File: config.mk
export PLATFORM = asap7
export DESIGN_NAME = operand_stack
export DESIGN_NICKNAME = d
export VERILOG_FILES = /design/src/rtl/operand_stack.sv
export SDC_FILE = /design/constraint.sdc
export NUM_CORES = 1
export LEC_CHECK = 0
export BUFFER_PORTS_ARGS = -buffer_cell BUFx2_ASAP7_75t_R
export CAP_MARGIN = 5
export CORE_MARGIN = 3
export CORE_UTILIZATION = 50
export CORNER = TC
export DETAILED_ROUTE_END_ITERATION = 6
export GPL_TIMING_DRIVEN = 0
export PLACE_DENSITY = 0.68
export SLEW_MARGIN = 10
export SYNTH_ARGS = -nofsm -noshare
export SYNTH_HDL_FRONTEND = slang
export SYNTH_SLANG_ARGS = --single-unit
File: constraint.sdc
# times in ps, capacitances in fF
create_clock -name clk -period 1310 [get_ports clk]
set_input_delay 262 -clock clk [delete_from_list [all_inputs] [get_ports clk]]
set_output_delay 262 -clock clk [all_outputs]
set_load 2 [all_outputs]
File: src/rtl/operand_stack.sv
// Single-cycle operand stack with combinational tos/nos view.
// Overflow and underflow are sticky; a rejected op leaves state unchanged.
module operand_stack #(
  parameter int DBITS = 32,
  parameter int DEPTH = 16,
  parameter int CBITS = $clog2(DEPTH + 1)
) (
  input  logic             clk,
  input  logic             rst_n,
  input  logic             op_valid,
  input  logic [2:0]       op,
  input  logic [DBITS-1:0] din,
  input  logic             err_clr,
  output logic [DBITS-1:0] tos,
  output logic [DBITS-1:0] nos,
  output logic [CBITS-1:0] count,
  output logic             full,
  output logic             empty,
  output logic             ovf,
  output logic             unf
);

  localparam int AW = (DEPTH > 1) ? $clog2(DEPTH) : 1;

  localparam logic [2:0] OP_NOP   = 3'b000;
  localparam logic [2:0] OP_PUSH  = 3'b001;
  localparam logic [2:0] OP_POP   = 3'b010;
  localparam logic [2:0] OP_POP2  = 3'b011;
  localparam logic [2:0] OP_REPL  = 3'b100;
  localparam logic [2:0] OP_BINOP = 3'b101;
  localparam logic [2:0] OP_DUP   = 3'b110;
  localparam logic [2:0] OP_SWAP  = 3'b111;

  logic [DBITS-1:0] mem [DEPTH];

  logic [AW-1:0]    push_i;
  logic [AW-1:0]    top_i;
  logic [AW-1:0]    sec_i;
  logic [1:0]       need;
  logic             grow;
  logic             ovf_e;
  logic             unf_e;
  logic             ok;
  logic [CBITS-1:0] cnt_nx;
  logic             wa_en;
  logic [AW-1:0]    wa_i;
  logic [DBITS-1:0] wa_d;
  logic             wb_en;
  logic [AW-1:0]    wb_i;
  logic [DBITS-1:0] wb_d;

  // Entry k lives at mem[k]; the top is therefore mem[count-1].
  assign push_i = AW'(count);
  assign top_i  = AW'(count - CBITS'(1));
  assign sec_i  = AW'(count - CBITS'(2));

  assign full  = (count == CBITS'(DEPTH));
  assign empty = (count == '0);
  assign tos   = (count >= CBITS'(1)) ? mem[top_i] : '0;
  assign nos   = (count >= CBITS'(2)) ? mem[sec_i] : '0;

  always_comb begin
    need = 2'd0;
    grow = 1'b0;
    unique case (op)
      OP_POP, OP_REPL:           need = 2'd1;
      OP_DUP:  begin need = 2'd1; grow = 1'b1; end
      OP_PUSH:                   grow = 1'b1;
      OP_POP2, OP_BINOP, OP_SWAP: need = 2'd2;
      default:                   need = 2'd0;
    endcase
  end

  always_comb begin
    unf_e = op_valid && (count < CBITS'(need));
    ovf_e = op_valid && !unf_e && grow && full;
    ok    = op_valid && !unf_e && !ovf_e;
  end

  always_comb begin
    cnt_nx = count;
    wa_en  = 1'b0;
    wa_i   = top_i;
    wa_d   = din;
    wb_en  = 1'b0;
    wb_i   = sec_i;
    wb_d   = tos;
    if (ok) begin
      unique case (op)
        OP_PUSH: begin
          cnt_nx = count + CBITS'(1);
          wa_en  = 1'b1;
          wa_i   = push_i;
        end
        OP_DUP: begin
          cnt_nx = count + CBITS'(1);
          wa_en  = 1'b1;
          wa_i   = push_i;
          wa_d   = tos;
        end
        OP_POP:  cnt_nx = count - CBITS'(1);
        OP_POP2: cnt_nx = count - CBITS'(2);
        OP_REPL: wa_en = 1'b1;
        OP_BINOP: begin
          cnt_nx = count - CBITS'(1);
          wa_en  = 1'b1;
          wa_i   = sec_i;
        end
        OP_SWAP: begin
          wa_en = 1'b1;
          wa_d  = nos;
          wb_en = 1'b1;
        end
        default: cnt_nx = count;
      endcase
    end
  end

  always_ff @(posedge clk) begin
    if (wa_en) mem[wa_i] <= wa_d;
    if (wb_en) mem[wb_i] <= wb_d;
  end

  always_ff @(posedge clk or negedge rst_n) begin
    if (!rst_n) begin
      count <= '0;
      ovf   <= 1'b0;
      unf   <= 1'b0;
    end else begin
      count <= cnt_nx;
      ovf   <= (ovf && !err_clr) || ovf_e;
      unf   <= (unf && !err_clr) || unf_e;
    end
  end

endmodule

==> results.md, run 1 <==
* Number of fill cells at 5691
* VDD IR max at 0.00356 V
* Num Clock Sinks at 519
* CP most frequent cell: BUFx2
* Layout area overhead at 5.75%
* GRT Residual Overflow at 0
* Power Total at 4.65 mW
* Worst EP arrival at 679 ps
* Root Driver: BUFx8
* Via Count at 55900
* Power share of the clock group at 8.4%
* Combinational power share at 68.4%
* Xor-xnor portion of the synthesized cell area at 0.246%
* 1st-iter DRT viols at 2285
* Mapped Area at 521 um^2
* I/O pin count at 112
* Share of the synthesized area in the top cell type at 28.7%
* Fin. max-slew vios at 0
* H-tree depth at 1
* Net count reported at finish at 4485
* Post-synthesis sequential area ratio at 29.2%
* Clock slew at reported path FFs at 19 ps
* Sw Share at 49.4%
* RR Startpoint: count[0]
* P_sw at 2.30 mW
* Pwr Density at 8440 nW/um^2
* Post-place setup slack at 527 ps
* Reg2reg path depth at 13
* Hold path cells at 1
* First-pass GRT wire length at 37.0 mm
* Post-DP HPWL at 20.5 mm
* Synth Instances at 4298
* Hold Path Sink: mem[9][26]
* Residual DRC count at 0
* Starting Density at 50.7%
* # diodes at 0
* Adder-Cell Fraction of Synth Area at 0.0252%
* Clock Latency Late Sink at 122 ps
* Critical path's largest stage delay at 60 ps
* # rows at 118
* Final worst path period need at 941 ps
* Yosys cell types at 51
* Synth warnings at 1
* Worst-Margin Slew at 219 ps
* Synth top area cells: DFFHQNx1 29%, OA211x2 13%, NAND2x1 8.3%
* PnR worst setup slack at 369 ps
* Post-cts sizing count at 0
* Port buffer count at 109
* Largest net degree at the start of global routing at 23
* Max_cap viols at 0
* Critical Path Sink Type: output pin
* FF+latch count, synth at 519
* CTS tree: built
* Hold Slack at 51.9 ps
* Post-synth top area cell: DFFHQNx1
* Synth Flop Type: DFFHQNx1
* F_max at 1060 MHz
* Total negative slack at 0 ps
* Post-layout util at 53.6%
* Wire length per cell at 6.31 um
* Final Skew at 16.9 ps
* Fin. Hold Viols at 0
* Pint at 2.35 mW
* Mapped Avg Cell Area at 0.121 um^2
* Outcome: finished clean
* P_leak at 476 nW
* DR pass1 iterations at 6
* Share of layout cells above drive strength 1 at 41.5%
* Area share of and/or/nand/nor cells after synthesis at 17.4%
* Slowest CP cell: DFFASRHQNx1
* Setup CP Type: register to output pin
* Number of global-route vias before repair at 41300
* Critical-path maximum fanout at 10
* Die Height at 38.3 um
* RSZ-0062 raised after global routing: no
* Critical path, cell by cell: BUFx6f, BUFx2, BUFx2, BUFx2, BUFx2, BUFx2, AO21x1, AO32x1, AO21x1, BUFx2, BUFx2
* Via density at 11.7
* Worst min path class: register to register
* Gr usage total at 22.8%
* Cts hold-fix bufs at 0
* Detailed Route WL at 30.0 mm
* Startpoint Class: register
* Tcrit/Tclk final at 71.8%
* Core Region at 1030 um^2
* Critical R2R Capture: mem[12][6]
* Final setup vio count at 0
* R2R setup slack at 590 ps
* Largest family of logic cells by synthesized area: compound AO/OA/AOI/OAI gates
* Ys async rst share at 1.35%
* Clk buf depth at 3
* GPL Wtd Cong at 0.799
* Flop pwr share at 23.2%
* Die width at 38.3 um
* Full die area at 1460 um^2
* Compound-Gate Fraction of Synth Area at 42.6%
* Post-CTS Setup Bufs at 0
* Antenna Nets Post-Route at 0
* HP Start: mem[9][26]
* Num CTS Buffers at 31
* Slew HR at 31.6%
* Worst Path Required at 1048 ps
-- power groups by stage --
stage                     Combinational, mW  Sequential, mW  Clock, mW
after floorplan                        2.23            1.07          0
after global placement                 3.00            1.09          0
after detailed placement               3.00            1.09          0
after CTS                              3.01            1.07      0.378
after global routing                   3.14            1.09      0.391
final                                  3.18            1.08      0.393
-- cell families after synthesis --
kind of cell,after synthesis
compound gates,1933
simple gates,1002
buf+inv,834
flops,519
xor+xnor,8
fa+ha+maj,1
other cells,1
-- critical path, delay by kind of cell, from the launching register on --
| family | cells | cell delay [ps] |
|---|---|---|
| compound gates | 3 | 115 |
| buf+inv | 8 | 359 |
| flops | 1 | 60 |
-- cell usage in the layout (no fill, tap or decap), drive strengths merged, types with 18 or more instances in the layout --
master  count
AOI22      40
DFFHQN    512
AO221     101
AOI221     25
OA22       21
AO22       28
BUF       617
NOR2       92
AO32       97
AND2      222
AND3       36
OAI22     170
NAND2     493
AOI21      53
OA211     595
OR4        24
INV       380
OR2        36
OAI21      18
AO21      469
OA21      289
OR3        70
-- stage by stage --
step | instances | cell area, um^2
4_1_cts | 4764 | 551
6_report | 4764 | 551
2_1_floorplan | 4304 | 521
5_1_grt | 4764 | 551
3_3_place_gp | 4709 | 538
3_5_place_dp | 4709 | 538
-- cell type report --
class	instances	area (um^2)	area share (%)
clock inverter	7	0.889	0.161
clock buffer	48	12.2	2.22
multi-input combinational	2944	314	57.0
tap	296	8.63	1.57
tie	7	0.306	0.0556
inverter	374	16.7	3.03
buffer	460	38.1	6.91
sequential	519	152	27.6
timing repair buffer	109	7.95	1.44
-- flip-flops by register name, indices dropped and copies added, names as in the netlist --
| name | flops |
|---|---|
| ovf | 1 |
| mem | 512 |
| unf | 1 |
| count | 5 |
-- per-layer routing --
metal  vias to the layer above  part of all wire (%)  wire, um  track usage, %
M1                       15800                     -         -               -
M2                       28200                    24      7070            40.9
M3                        8924                    39     11700            38.9
M4                        2472                    26      7780            21.6
M5                         445                   9.9      2990            12.4
M6                          16                   1.7       502           0.443
M7                           -                  0.13        38           0.203
-- worst max path at each step --
stage	from	to	slack, ps	depth (start not counted)
floorplan	op[0]	mem[7][22]	667	11
detailed placement	op[2]	mem[6][23]	527	12
CTS	count[0]	tos[15]	414	11
global route	count[0]	tos[15]	388	11
finish	count[0]	tos[15]	369	11
global placement	op[2]	mem[6][23]	525	12
-- synth_stat cells (2+ instances only) --
| cell | number |
|---|---|
| BUFx12f | 6 |
| AO221x1 | 100 |
| OAI22x1 | 170 |
| AO22x1 | 28 |
| OAI21x1 | 18 |
| NAND3x1 | 3 |
| AND3x1 | 36 |
| NAND2x1 | 492 |
| AO211x2 | 2 |
| OR3x1 | 66 |
| AND2x4 | 3 |
| OA211x2 | 595 |
| BUFx2 | 328 |
| AO31x2 | 3 |
| OR3x2 | 4 |
| NOR2x1 | 91 |
| AO21x2 | 4 |
| AOI211x1 | 4 |
| NOR3x2 | 6 |
| BUFx6f | 22 |
| OR2x2 | 36 |
| OA21x2 | 289 |
| DFFASRHQNx1 | 7 |
| BUFx3 | 94 |
| NOR3x1 | 9 |
| AO32x1 | 97 |
| DFFHQNx1 | 512 |
| OA22x2 | 21 |
| INVx1 | 354 |
| AO222x2 | 3 |
| AOI22x1 | 40 |
| AOI221x1 | 25 |
| OA31x2 | 8 |
| OA33x2 | 4 |
| OA222x2 | 2 |
| AND2x2 | 219 |
| AO21x1 | 465 |
| BUFx4f | 10 |
| OR4x1 | 24 |
| XNOR2x2 | 7 |
| AND4x1 | 11 |
| INVx2 | 19 |
| AOI21x1 | 53 |
Power figures use the tool's default switching activity.
==> inputs of run 2 (changes only) <==
--- a/config.mk
+++ b/config.mk
@@ -12,7 +12,7 @@
 export CORNER = TC
 export DETAILED_ROUTE_END_ITERATION = 6
 export GPL_TIMING_DRIVEN = 0
-export PLACE_DENSITY = 0.68
+export PLACE_DENSITY = 0.71
 export SLEW_MARGIN = 10
 export SYNTH_ARGS = -nofsm -noshare
 export SYNTH_HDL_FRONTEND = slang
==> constraint.sdc (replaced) <==
# times in ps, capacitances in fF
create_clock -name clk -period 834 [get_ports clk]
set_input_delay 166.8 -clock clk [delete_from_list [all_inputs] [get_ports clk]]
set_output_delay 166.8 -clock clk [all_outputs]
set_load 2 [all_outputs]
==> run 2 against run 1 <==
  * The flow now finishes with violations (negative setup slack)
  * Count of clock-buffer cells in the layout decreased by 2
  * Sequential power increased by 56%
  * Non-clock buffer count unchanged
  * Highest routed layer unchanged
  * Sequential share of layout area about the same
  * Largest power group unchanged
  * Via count decreased by 0.28%
==> results.md, run 2 (synthesized netlist as in run 1, its figures left out) <==
* GRT Residual Overflow at 0
* Net count reported at finish at 4484
* Startpoint Class: register
* CP most frequent cell: BUFx2
* VDD IR max at 0.00597 V
* Number of fill cells at 5624
* M2 Usage GRT at 39.5%
* Gr usage total at 22.4%
* Max_cap viols at 0
* H-tree depth at 1
* Tcrit/Tclk final at 102%
* First-pass GRT wire length at 36.5 mm
* Via Count at 55700
* Critical path, cell by cell: BUFx6f, INVx2, BUFx2, BUFx2, BUFx2, BUFx2, OA211x2, OA211x2, OR3x1, BUFx2, BUFx2
* Share of layout cells above drive strength 1 at 41.5%
* Fin. Hold Viols at 0
* Fin. max-slew vios at 0
* Most common cell after layout, fill and taps aside: OA211x2
* # diodes at 0
* Clock Latency Late Sink at 115 ps
* Largest registers: mem (512), count (5)
* Power Total at 7.28 mW
* Port buffer count at 109
* Pwr Density at 13200 nW/um^2
* Slowest CP cell: DFFASRHQNx1
* P_leak at 476 nW
* Final worst path period need at 849 ps
* Detailed Route WL at 29.5 mm
* F_max at 1180 MHz
* Post-CTS Setup Bufs at 0
* Max FFs per register at 512
* Wire length per cell at 6.19 um
* Clock slew at reported path FFs at 23 ps
* Clk buf depth at 3
* # rows at 118
* Fin cells at 4764
* Total negative slack at -32.3 ps
* Layout area overhead at 5.67%
* RSZ-0062 raised after global routing: no
* Worst min path class: input pin to async pin
* Outcome: finished with violations
* Root Driver: BUFx8
* Cells after DPL at 4709
* Num Clock Sinks at 519
* Starting Density at 50.7%
* GPL Wtd Cong at 0.813
* Cts hold-fix bufs at 0
* Largest net degree at the start of global routing at 23
* Full die area at 1460 um^2
* Grt peak-use layer: M2
* Most frequent cells in the layout: 595 x OA211x2, 512 x DFFHQNx1, 492 x NAND2x1
* 1st-iter DRT viols at 2372
* Die Height at 38.3 um
* Number of global-route vias before repair at 41700
* Failing checks: negative setup slack
* Worst-Margin Slew at 212 ps
* Post-DP HPWL at 20.2 mm
* Final Skew at 13.3 ps
* Largest Register: mem
* Worst Path Required at 667 ps
* I/O pin count at 112
* Setup CP Type: register to output pin
* Worst EP arrival at 682 ps
* DR pass1 iterations at 7
* Via density at 11.7
* Critical-path maximum fanout at 10
* M3 Use GR at 37.7%
* Die width at 38.3 um
* Residual DRC count at 0
* M4 Use GR at 21.4%
* CTS tree: built
* PnR worst setup slack at -14.9 ps
* Final setup vio count at 3
* Critical path's largest stage delay at 61 ps
* Critical Path Sink Type: output pin
* Post-cts sizing count at 0
* Num CTS Buffers at 30
* Slew HR at 33.8%
* Antenna Nets Post-Route at 0
* Core Region at 1030 um^2
[run 2: per-stage QoR]
step	setup WS, ps	util (%)	hold WS (ps)	cell area (um^2)
3_3_place_gp	148	52.4	51.3	538
4_1_cts	31.4	53.6	44.5	550
5_1_grt	3.55	53.6	44.0	550
6_report	-14.9	53.6	44.9	550
3_5_place_dp	149	52.4	51.8	538
2_1_floorplan	286	-	49.9	521
[run 2: path summary, 6_finish.rpt]
path	start	to	slack, ps	cells after the start
max	count[0]	tos[6]	-15	11
min	rst_n	count[0]	45	1
max reg2reg	count[0]	mem[12][6]	115	13
min reg2reg	mem[10][29]	mem[10][29]	52	1
max in group asynchronous	rst_n	count[3]	767	1
min in group clk	mem[10][29]	mem[10][29]	52	1
[run 2: layout make-up]
cell class / instances / area (um^2) / share of cell area, %
timing repair buffer: 109 / 7.95 / 1.44
inverter: 374 / 16.7 / 3.03
clock inverter: 9 / 0.700 / 0.127
clock buffer: 46 / 12.0 / 2.17
tie: 7 / 0.306 / 0.0556
sequential: 519 / 152 / 27.6
multi-input combinational: 2944 / 314 / 57.1
tap: 296 / 8.63 / 1.57
buffer: 460 / 38.1 / 6.92
[run 2: worst max-delay path: cells and delay by family, from the launching register on]
| family | cells | cell delay, ps |
|---|---|---|
| AO/OA/AOI/OAI | 2 | 93 |
| buffers and inverters | 8 | 322 |
| flip-flops | 1 | 61 |
| AND/OR/NAND/NOR | 1 | 55 |
[run 2: power by group]
group | internal, mW | total [mW] | switching, mW
Sequential | 1.41 | 1.69 | 0.287
Combinational | 1.98 | 4.98 | 3.01
Clock | 0.304 | 0.606 | 0.301
[run 2: per-layer routing]
layer	routed length (um)	share of wire (%)
M7	35	0.12
M6	527	1.8
M5	3210	11
M4	7720	26
M3	11200	38
M2	6730	23
==> inputs of run 3 (changes only) <==
--- a/config.mk
+++ b/config.mk
@@ -12,7 +12,8 @@
 export CORNER = TC
 export DETAILED_ROUTE_END_ITERATION = 6
 export GPL_TIMING_DRIVEN = 0
-export PLACE_DENSITY = 0.71
+export PLACE_DENSITY = 0.72
+export SETUP_SLACK_MARGIN = 5.0
 export SLEW_MARGIN = 10
 export SYNTH_ARGS = -nofsm -noshare
 export SYNTH_HDL_FRONTEND = slang
==> run 3 against run 2 <==
  * The flow now finishes without violations
  * Die area unchanged
  * Worst hold slack better by 1.2 ps
  * Sequential share of layout area about the same
  * Clock skew up 0.10 ps
  * First-iteration DRC count up 1.1%
  * Clock power up 4.6%
  * Power up 0.16%
  * Via count down 0.88%
  * Wire length down 1.2%
  * Critical path type unchanged
  * Fmax up 1.9%
==> results.md, run 3 (synthesized netlist as in run 1, its figures left out) <==
* RSZ-0062 raised after global routing: no
* First-pass GRT wire length at 35.9 mm
* Final setup vio count at 0
* Root Driver: BUFx8
* Detailed Route WL at 29.1 mm
* Cts hold-fix bufs at 0
* CP most frequent cell: BUFx2
* Port buffer count at 109
* Worst Path Required at 667 ps
* Clock slew at reported path FFs at 19 ps
* Most frequent cells in the layout: 595 x OA211x2, 512 x DFFHQNx1, 492 x NAND2x1
* Num Clock Sinks at 519
* Worst min path class: input pin to async pin
* CTS tree: built
* Multi-input gate area at 314 um^2
* Largest Register: mem
* Pwr Density at 13200 nW/um^2
* Post-DP HPWL at 20.1 mm
* Fin. max-slew vios at 0
* Die Height at 38.3 um
* Fin. Hold Viols at 0
* GPL Wtd Cong at 0.832
* Post-cts sizing count at 0
* Worst Path Buf+Inv at 8
* DR pass1 iterations at 7
* Full die area at 1460 um^2
* Outcome: finished clean
* Final worst path period need at 833 ps
* Residual DRC count at 0
* Wire length per cell at 6.11 um
* CP top delay family: buffers and inverters
* Critical Path Sink Type: output pin
* Slew HR at 33.3%
* Post-CTS Setup Bufs at 0
* Reg area at 152 um^2
* # rows at 118
* VDD IR max at 0.00620 V
* Tcrit/Tclk final at 99.9%
* Critical-path maximum fanout at 10
* Clock Latency Late Sink at 117 ps
* Largest registers: mem (512), count (5)
* Layout area overhead at 5.86%
* Number of global-route vias before repair at 42100
* Startpoint Class: register
* Clk buf depth at 3
* Final Skew at 13.4 ps
* Via density at 11.6
* Antenna Nets Post-Route at 0
* Share of layout cells above drive strength 1 at 41.6%
* Core Region at 1030 um^2
* Num CTS Buffers at 30
* Most common cell after layout, fill and taps aside: OA211x2
* Slowest CP cell: BUFx2
* Via Count at 55200
* H-tree depth at 1
* Setup CP Type: register to output pin
* F_max at 1200 MHz
* I/O pin count at 112
* Largest net degree at the start of global routing at 23
* Critical path's largest stage delay at 60 ps
* Max_cap viols at 0
* GRT Residual Overflow at 0
* P_leak at 477 nW
* Critical path, cell by cell: BUFx6f, INVx2, BUFx2, BUFx2, BUFx2, BUFx2, OA211x2, OA211x2, OR3x1, BUFx2, BUFx2
* Net count reported at finish at 4484
* 1st-iter DRT viols at 2398
* Max FFs per register at 512
* Die width at 38.3 um
* Post-layout util at 53.7%
* # diodes at 0
* Gr usage total at 22.1%
* Worst EP arrival at 666 ps
* Starting Density at 50.7%
* Worst-Margin Slew at 214 ps
* Total negative slack at 0 ps
* Number of fill cells at 5610
-- run 3: cell types whose count changed in the layout (fill, tap and decap cells not counted), sizes merged --
cell,previous run,this run
BUF,615,620
INV,383,379
-- run 3: cell type report --
cell class | count | area share (%)
Clock buffer | 51 | 2.40
Timing Repair Buffer | 109 | 1.44
Multi-Input combinational cell | 2944 | 57.0
Inverter | 374 | 3.02
Sequential cell | 519 | 27.6
Tie cell | 7 | 0.0555
Buffer | 460 | 6.91
Clock inverter | 5 | 0.0793
Tap cell | 296 | 1.57
-- run 3: metal layers --
metal | part of all wire [%] | up-vias | GRT usage [%] | wire (um)
M5 | 11 | 684 | 14.2 | 3300
M1 | - | 15800 | - | -
M4 | 25 | 2707 | 20.6 | 7350
M6 | 3.1 | 116 | 2.87 | 890
M2 | 22 | 27100 | 37.7 | 6490
M7 | 1.3 | - | 2.32 | 368
M3 | 37 | 8780 | 35.5 | 10700
-- run 3: path summary, 6_finish.rpt --
kind                             from         end  slack (ps)  cells after the start
min                             rst_n    count[4]          46                      1
max                          count[0]      tos[6]           1                     11
max in group asynchronous       rst_n    count[3]         765                      1
min reg2reg                mem[12][9]  mem[12][9]          51                      1
min in group clk           mem[12][9]  mem[12][9]          51                      1
max reg2reg                  count[0]  mem[12][6]         133                     13
-- run 3: worst register-to-register path: stages (launching register included) --
cell and delay, ps:
DFFASRHQNx1 61, BUFx6f 28, INVx2 17, BUFx2 38, BUFx2 53, BUFx2 69
BUFx2 68, NAND3x1 22, AO21x1 30, AOI21x1 44, AO21x1 71, BUFx2 72
BUFx3 60, OA21x2 51
-- run 3: stage by stage --
step	std cells	instance area [um^2]	power, mW	hold WS (ps)	worst slack (ps)
after global placement	4709	538	6.41	51.4	156
after detailed placement	4709	538	6.42	51.9	157
after floorplan	4304	521	5.19	49.9	286
final	4765	551	7.29	46.1	1.10
after CTS	4765	551	7.02	45.7	34.8
after global routing	4765	551	7.25	46.4	14.7
-- run 3: where the power goes --
part / internal [mW] / switching [mW] / leakage (nW)
logic: 1.98 / 2.99 / 339
clock network: 0.335 / 0.299 / 20.9
registers: 1.41 / 0.288 / 118
